<file path="config.mk">
export PLATFORM = ihp-sg13g2
export DESIGN_NAME = ssd_scan_controller
export DESIGN_NICKNAME = d
export VERILOG_FILES = /design/src/rtl/ssd_pkg.sv /design/src/rtl/ssd_hex_decoder.sv /design/src/rtl/ssd_scan_controller.sv
export SDC_FILE = /design/constraint.sdc
export NUM_CORES = 1
export LEC_CHECK = 0
export BUFFER_PORTS_ARGS = -buffer_cell sg13g2_buf_2
export CORE_ASPECT_RATIO = 0.75
export CORE_MARGIN = 25
export CORE_UTILIZATION = 50
export CTS_BUF_LIST = sg13g2_buf_4
export CTS_CLUSTER_DIAMETER = 120
export CTS_CLUSTER_SIZE = 4
export DETAILED_ROUTE_END_ITERATION = 8
export HOLD_SLACK_MARGIN = 0.02
export PLACE_DENSITY = 0.75
export SLEW_MARGIN = 25
export SYNTH_ARGS = -nofsm -noshare
export SYNTH_HDL_FRONTEND = slang
export SYNTH_SLANG_ARGS = --single-unit
</file>
<file path="constraint.sdc">
create_clock -name clk -period 1.5 [get_ports clk]
set_clock_uncertainty 0.1 [all_clocks]
set_input_delay 0.225 -clock clk [delete_from_list [all_inputs] [get_ports clk]]
set_output_delay 0.225 -clock clk [all_outputs]
set_load 0.02 [all_outputs]
</file>
<file path="src/rtl/ssd_pkg.sv">
// Shared types and the hex-to-segment truth table for the seven-segment scan controller.
package ssd_pkg;

    localparam logic [6:0] SEG_BLANK = 7'h7F;
    localparam logic [3:0] ANODE_OFF = 4'hF;

    typedef logic [1:0] digit_idx_t;

    typedef enum logic {
        BLANK,
        SHOW
    } scan_state_t;

    // Active-low segments ordered {g,f,e,d,c,b,a}
    function automatic logic [6:0] hex_to_seg(input logic [3:0] nib);
        logic [6:0] seg;
        case (nib)
            4'h0:    seg = 7'h40;
            4'h1:    seg = 7'h79;
            4'h2:    seg = 7'h24;
            4'h3:    seg = 7'h30;
            4'h4:    seg = 7'h19;
            4'h5:    seg = 7'h12;
            4'h6:    seg = 7'h02;
            4'h7:    seg = 7'h78;
            4'h8:    seg = 7'h00;
            4'h9:    seg = 7'h10;
            4'hA:    seg = 7'h08;
            4'hB:    seg = 7'h03;
            4'hC:    seg = 7'h46;
            4'hD:    seg = 7'h21;
            4'hE:    seg = 7'h06;
            default: seg = 7'h0E;
        endcase
        return seg;
    endfunction

endpackage

</file>
<file path="src/rtl/ssd_hex_decoder.sv">
// Combinational 4-bit hex to 7-bit active-low segment decoder.
module ssd_hex_decoder
    import ssd_pkg::*;
(
    input  logic [3:0] nibble_i,
    output logic [6:0] seg_o
);

    assign seg_o = hex_to_seg(nibble_i);

endmodule

</file>
<file path="src/rtl/ssd_scan_controller.sv">
// Four-digit common-anode display scanner with per-slot blanking and frame-boundary updates.
// Optional build macro SSD_LZ_BLANK_EN blanks leading-zero digits (digit 0 always shown).
module ssd_scan_controller
    import ssd_pkg::*;
#(
    parameter int unsigned REFRESH_DIV  = 100000,
    parameter int unsigned BLANK_CYCLES = 1000,
    parameter int unsigned DIV_W        = 17
) (
    input  logic        clk,
    input  logic        reset,
    input  logic        en,
    input  logic        upd_valid,
    input  logic [15:0] upd_data,
    output logic        upd_ready,
    output logic [3:0]  anode,
    output logic [6:0]  cathode,
    output logic        frame_tick
);

    localparam logic [DIV_W-1:0] CNT_LAST       = DIV_W'(REFRESH_DIV - 1);
    localparam logic [DIV_W-1:0] CNT_BLANK_LAST = DIV_W'(BLANK_CYCLES - 1);

    logic [DIV_W-1:0] cnt_q, cnt_d;
    digit_idx_t       digit_q, digit_d;
    scan_state_t      state_q, state_d;
    logic [15:0]      shadow_q, shadow_d;
    logic [3:0]       anode_q, anode_d;
    logic [6:0]       cathode_q, cathode_d;
    logic             tick_q;

    logic             slot_last;
    logic             frame_bound;
    logic             lz_blank;
    logic [3:0]       nibble;
    logic [6:0]       seg;

    assign nibble = shadow_q[{digit_q, 2'b00} +: 4];

    ssd_hex_decoder u_dec (
        .nibble_i (nibble),
        .seg_o    (seg)
    );

`ifdef SSD_LZ_BLANK_EN
    assign lz_blank = (digit_q != 2'd0) && ((shadow_q >> {digit_q, 2'b00}) == 16'h0000);
`else
    assign lz_blank = 1'b0;
`endif

    assign slot_last   = (cnt_q == CNT_LAST);
    assign frame_bound = en && (digit_q == 2'd3) && slot_last;

    always_comb begin
        cnt_d    = cnt_q;
        digit_d  = digit_q;
        state_d  = state_q;
        shadow_d = shadow_q;
        // While dark the counter is parked at 0 in BLANK, so re-enable restarts the same digit's slot.
        if (!en) begin
            cnt_d   = '0;
            state_d = BLANK;
        end else if (slot_last) begin
            cnt_d   = '0;
            digit_d = digit_q + 2'd1;
            state_d = BLANK;
        end else begin
            cnt_d = cnt_q + 1'b1;
            if (state_q == BLANK && cnt_q == CNT_BLANK_LAST) begin
                state_d = SHOW;
            end
        end
        if (frame_bound && upd_valid) begin
            shadow_d = upd_data;
        end
        anode_d   = (en && state_q == SHOW) ? ~(4'b0001 << digit_q) : ANODE_OFF;
        cathode_d = lz_blank ? SEG_BLANK : seg;
    end

    always_ff @(posedge clk or posedge reset) begin
        if (reset) begin
            cnt_q     <= '0;
            digit_q   <= '0;
            state_q   <= BLANK;
            shadow_q  <= '0;
            anode_q   <= ANODE_OFF;
            cathode_q <= SEG_BLANK;
            tick_q    <= 1'b0;
        end else begin
            cnt_q     <= cnt_d;
            digit_q   <= digit_d;
            state_q   <= state_d;
            shadow_q  <= shadow_d;
            anode_q   <= anode_d;
            cathode_q <= cathode_d;
            tick_q    <= frame_bound;
        end
    end

    assign upd_ready  = frame_bound;
    assign anode      = anode_q;
    assign cathode    = cathode_q;
    assign frame_tick = tick_q;

endmodule
</file>
==> results of run 1 <==
## cell usage after synthesis, types with 3 or more instances
| cell type | instances | area, um^2 |
|---|---|---|
| dfrbpq_1 | 48 | 2351 |
| nand3_1 | 6 | 54.43 |
| mux4_1 | 4 | 152.4 |
| mux2_1 | 10 | 181.4 |
| mux2_2 | 6 | 119.8 |
| xor2_1 | 3 | 43.55 |
| xnor2_1 | 11 | 159.7 |
| and3_1 | 4 | 50.80 |
| o21ai_1 | 6 | 54.43 |
| nor2_1 | 20 | 145.2 |
| nor3_1 | 10 | 90.72 |
| nor4_1 | 6 | 65.32 |
| nand4_1 | 8 | 87.09 |
| buf_1 | 3 | 21.77 |
| nand2_1 | 13 | 94.35 |
| nor2b_1 | 3 | 27.22 |
| inv_1 | 25 | 136.1 |
| nand2b_1 | 3 | 27.22 |
| a21oi_1 | 8 | 72.58 |
| a221oi_1 | 3 | 43.55 |
## logic make-up (layout without fill, tap and decap cells)
family,Yosys count,count (layout),synth area share (%)
mux,20,20,10.74
simple gates,86,86,19.38
flops,48,48,55.69
compound gates,18,18,4.297
buf+inv,32,99,5.071
xor+xnor,14,14,4.813
## power groups by stage
stage / clock network [mW] / logic (mW) / registers (mW)
final: 0.476 / 0.0513 / 1.71
after global routing: 0.531 / 0.0587 / 1.71
after global placement: 0 / 0.0510 / 1.73
after CTS: 0.489 / 0.0521 / 1.71
after floorplan: 0 / 0.0208 / 1.73
after detailed placement: 0 / 0.0516 / 1.73
## registers in the layout, indices dropped and copies added (netlist names)
register	flops
frame_tick	1
shadow_q	16
anode	4
cnt_q	17
digit_q	2
state_q	1
cathode	7
## metal layers
metal / global-route usage (%) / vias to the layer above
Metal1: - / 929
Metal2: 11.83 / 746
Metal3: 8.488 / 12
Metal4: 0 / 0
Metal5: 0 / -
## per-stage QoR
step / hold WS [ns] / utilization (%) / instances / power [mW]
finish: 0.08656 / 61.02 / 285 / 2.239
global route: 0.06291 / 61.02 / 285 / 2.300
CTS: 0.07536 / 59.89 / 277 / 2.250
detailed placement: 0.1931 / 57.89 / 265 / 1.783
global placement: 0.1829 / 57.89 / 265 / 1.782
floorplan: 0.1699 / - / 218 / 1.753
## cell usage in the layout, fill, tap and decap left out, types with 6 or more instances in the layout
cell	instances
nor2_1	19
nor3_1	9
o21ai_1	6
dfrbpq_1	37
mux2_2	6
buf_2	33
nor4_1	6
nand4_1	8
inv_1	25
dfrbpq_2	11
nand2_1	13
nand3_1	6
xnor2_1	11
mux2_1	10
buf_1	29
buf_4	11
a21oi_1	8
## worst min path at each step
stage,slack [ns],endpoint,startpoint,cells past startpoint
detailed placement,0.19,state_q,state_q,2
finish,0.09,shadow_q[9],upd_data[9],2
global route,0.06,shadow_q[1],upd_data[1],2
global placement,0.18,state_q,state_q,2
CTS,0.08,shadow_q[8],upd_data[8],2
floorplan,0.17,state_q,state_q,2
## critical path, delay by kind of cell (launching register included)
kind	cells	cell delay, ns
buf+inv	1	0.13
simple gates	4	0.56
flops	1	0.21
## layout make-up
class | instances | area, um^2 | share of cell area, %
Sequential cell | 48 | 2371 | 48.68
Multi-Input combinational cell | 138 | 1671 | 34.30
Timing Repair Buffer | 65 | 562.5 | 11.55
Inverter | 25 | 136.1 | 2.793
Clock buffer | 9 | 130.6 | 2.682
## timing repair
| item | 4_1_cts | 5_1_grt |
|---|---|---|
| gates resized for setup | 1 | 15 |
| setup buffers | 3 | 8 |
| hold buffers | 0 | 0 |
| pin swaps | 3 | 6 |
| endpoints found under the setup margin | 1 | 9 |
==> impl_metrics.env, run 1 <==
export IMPL_pre_cts_ws_ns=0.09816
export IMPL_grt_overflow_total=0
export IMPL_cts_root_buf="buf_4"
export IMPL_critPathMaxStageDelay_ns=0.21
export IMPL_drc=0
export IMPL_insertion_delay_ns=0.22
export IMPL_synthCells=218
export IMPL_tightestPinTransition_ns=0.2311
export IMPL_switching_share_pct=12.93
export IMPL_synth_avg_cell_area_um2=19.37
export IMPL_final_hold_viol_count=0
export IMPL_dr_wl_metal4_um=57
export IMPL_ys_flop_type="dfrbpq_1"
export IMPL_yosysSeqAreaShare_pct=55.69
export IMPL_ios=33
export IMPL_port_buffers=32
export IMPL_start_util_pct=52.89
export IMPL_cp_cell_sequence="nor4_2 > and2_2 > nand3_1 > nor3_2 > buf_2"
export IMPL_cp_end_kind="primary output"
export IMPL_switchingPower_uw=289.6
export IMPL_place_gp_congestion=0.4927
export IMPL_cp_startpoint="cnt_q[11]"
export IMPL_fill_cells=415
export IMPL_synth_distinct_cells=32
export IMPL_cts_tree="built"
export IMPL_ys_ff_latch=48
export IMPL_worstReg2RegStart="cnt_q[11]"
export IMPL_fin_setup_tns_ns=0
export IMPL_hpwlAfterDp_um=5285
export IMPL_clock_sinks=48
export IMPL_synth_nets=238
export IMPL_fmax_ghz=0.6936
export IMPL_r2r_cells=7
export IMPL_dieHeight_um=129.6
export IMPL_cts_buffer_depth=2
export IMPL_layout_min_cycle_time_ns=1.442
export IMPL_ant_nets=0
export IMPL_power_internal_mw=1.950
export IMPL_fin_nets=307
export IMPL_grt_antenna_before_repair=0
export IMPL_required_ns=1.17
export IMPL_h_tree_depth=3
export IMPL_ir_drop_uv=3552
export IMPL_num_rows=20
export IMPL_clkPwrFrac_pct=21.2
export IMPL_drive_gt1_share_pct=24.91
export IMPL_r2r_end="shadow_q[2]"
export IMPL_clkTransAtPathRegs_ns=0.05
export IMPL_wl_um=6938
export IMPL_fp_dieW_um=156.1
export IMPL_die_area_um2=20230
export IMPL_vias=1687
export IMPL_netlist_area_um2=4222
export IMPL_dpl_cell_area_um2=4621
export IMPL_hp_class="in -> reg"
export IMPL_diodes=0
export IMPL_power_per_cell_area_nw_per_um2=459.7
export IMPL_drt_pre_antenna_iters=4
export IMPL_route_layer_metal2_wl_um=3557
export IMPL_core_um2=7983
export IMPL_status="finished, final reports clean"
export IMPL_drt_iter0_markers=128
export IMPL_r2r_slack_ns=0.11
export IMPL_fin_area_um2=4872
export IMPL_ys_warnings_count=1
export IMPL_relSlewSlack_pct=90.78
export IMPL_grt_use_total_pct=4.977
export IMPL_synthToLayoutAreaGrowth_pct=15.38
export IMPL_pwr_share_seq_pct=76.5
export IMPL_tap_cells=0
export IMPL_timing_final_ws_setup_ns=0.05817
export IMPL_vias_per_cell=5.919
export IMPL_wl_per_cell_um=24.34
export IMPL_drv_cap=0
export IMPL_cts_made_buffers=9
export IMPL_grt_pass1_wl_um=11120
export IMPL_static_leakage_power_nw=217.1
export IMPL_grt_pass1_vias=1803
export IMPL_final_max_slew_viol_count=0
export IMPL_endpoint="upd_ready"
export IMPL_drv_fanout=0
export IMPL_critPathMaxFanout=5
export IMPL_critical_path_startpoint_type="flop"
export IMPL_arrival_ns=1.12
export IMPL_grt_max_degree=9
export IMPL_rsz0062_at_grt="true"
export IMPL_finalCritPeriodShare_pct=96.12
export IMPL_metal3_length_um=3323
export IMPL_routed_top_layer="Metal4"
export IMPL_crit_path_top_delay_cell="dfrbpq_2"
export IMPL_path_class="reg -> out"
export IMPL_combPwrFrac_pct=2.3
export IMPL_setup_viol=0
Power figures use the tool's default switching activity.
==> run 2: changes to the inputs <==
SETUP_SLACK_MARGIN = 0.15   (was unset)
==> run 2 against run 1 <==
Effect of this change:
- cell count is 6.0% higher
- sequential cell count stayed put
- final area is 3.9% higher
- critical endpoint unchanged
- largest cell class unchanged
- critical path type unchanged
==> impl_metrics.env, run 2 (same netlist as run 1, synthesis figures left out) <==
export IMPL_ant_nets=0
export IMPL_path_class="reg -> out"
export IMPL_timing_final_ws_setup_ns=0.07965
export IMPL_grt_use_total_pct=5.278
export IMPL_drv_cap=0
export IMPL_ir_drop_uv=3076
export IMPL_core_um2=7983
export IMPL_ios=33
export IMPL_clkTransAtPathRegs_ns=0.05
export IMPL_largest_reg_flops=17
export IMPL_cts_buffer_depth=2
export IMPL_start_util_pct=52.89
export IMPL_arrival_ns=1.10
export IMPL_dieHeight_um=129.6
export IMPL_critPathMaxFanout=4
export IMPL_drive_gt1_share_pct=28.15
export IMPL_place_gp_congestion=0.4906
export IMPL_status="finished, final reports clean"
export IMPL_diodes=0
export IMPL_crit_path_top_delay_cell="dfrbpq_1"
export IMPL_hold_buffers=0
export IMPL_setup_viol=0
export IMPL_grt_pass1_vias=1901
export IMPL_wl_um=7385
export IMPL_drt_pre_antenna_iters=4
export IMPL_final_common_cell="buf_2"
export IMPL_critical_path_startpoint_type="flop"
export IMPL_final_max_slew_viol_count=0
export IMPL_required_ns=1.17
export IMPL_port_buffers=32
export IMPL_drv_fanout=0
export IMPL_cp_startpoint="cnt_q[6]"
export IMPL_fp_dieW_um=156.1
export IMPL_pre_cts_ws_ns=0.07505
export IMPL_vias=1801
export IMPL_rsz0062_at_grt="true"
export IMPL_fin_nets=317
export IMPL_vias_per_cell=5.964
export IMPL_hold_start="upd_data[11]"
export IMPL_path_common_cell="nor3_2"
export IMPL_cts_tree="built"
export IMPL_cp_end_kind="primary output"
export IMPL_r2r_slack_ns=0.11
export IMPL_hp_class="in -> reg"
export IMPL_clock_sinks=48
export IMPL_tap_cells=0
export IMPL_die_area_um2=20230
export IMPL_fin_util_pct=63.43
export IMPL_grt_pass1_wl_um=11640
export IMPL_grt_antenna_before_repair=0
export IMPL_drt_iter0_markers=123
export IMPL_cp_cell_sequence="nor3_2 > and3_1 > nand3_1 > nor3_2 > buf_2"
export IMPL_cts_root_buf="buf_4"
export IMPL_final_hold_viol_count=0
export IMPL_wl_per_cell_um=24.45
export IMPL_final_cell_mix="buf_2 (42), dfrbpq_1 (40), inv_1 (31)"
export IMPL_cts_made_buffers=9
export IMPL_hpwlAfterDp_um=5318
export IMPL_worstReg2RegStart="cnt_q[14]"
export IMPL_layout_min_cycle_time_ns=1.420
export IMPL_drc=0
export IMPL_num_rows=20
export IMPL_relSlewSlack_pct=91.14
export IMPL_grt_overflow_total=0
export IMPL_static_leakage_power_nw=208.3
export IMPL_finalCritPeriodShare_pct=94.69
export IMPL_fmax_ghz=0.7041
export IMPL_power_per_cell_area_nw_per_um2=452.3
export IMPL_critPathMaxStageDelay_ns=0.23
export IMPL_synthToLayoutAreaGrowth_pct=19.94
export IMPL_h_tree_depth=3
export IMPL_insertion_delay_ns=0.24
export IMPL_tightestPinTransition_ns=0.2223
export IMPL_regMostFlops="cnt_q"
export IMPL_grt_max_degree=9
## run 2: path summary, 6_finish.rpt
check | to | depth (start not counted)
worst max-delay path | upd_ready | 5
worst min-delay path | shadow_q[11] | 2
worst max register to register | shadow_q[5] | 8
worst min register to register | state_q | 2
max in group asynchronous | shadow_q[12] | 4
min in group asynchronous | cnt_q[10] | 2
## run 2: routing by layer
layer / wire length, um / global-route usage, %
Metal2: 3742 / 12.90
Metal3: 3414 / 8.732
Metal4: 227 / 0
Metal5: 0 / 0
## run 2: where the power goes
group          total [mW]  switching (mW)  internal, mW
sequential           1.71         0.00379          1.71
clock               0.526           0.291         0.235
combinational      0.0547          0.0317        0.0230
total                2.29           0.326          1.96
## run 2: worst max-delay path, delay by kind of cell, from the launching register on
kind,cells,cell delay [ns]
buffers and inverters,1,0.13
and+or+nand+nor,4,0.50
DFF,1,0.23
## run 2: layout make-up
class	count	area (um^2)
Clock inverter	7	38.10
Multi-Input combinational cell	138	1722
Clock buffer	9	130.6
Sequential cell	48	2366
Timing Repair Buffer	75	669.5
Fill cell	401	2919
Inverter	25	137.9
## run 2: per-stage QoR
step	TNS, ns	std cells	cell area (um^2)	total power, mW	hold slack (ns)
2_1_floorplan	0	218	4251	1.752	0.1699
3_3_place_gp	0	269	4650	1.782	0.1823
3_5_place_dp	0	269	4650	1.783	0.1931
4_1_cts	0	292	4881	2.296	0.06108
5_1_grt	-0.01552	302	5064	2.362	0.04195
6_report	0	302	5064	2.290	0.07442
## run 2: repair_timing
item,CTS,global route
setup buffers,7,10
gates resized for setup,1,25
setup endpoints to repair,16,29
cloned,0,0
pin swaps,5,12
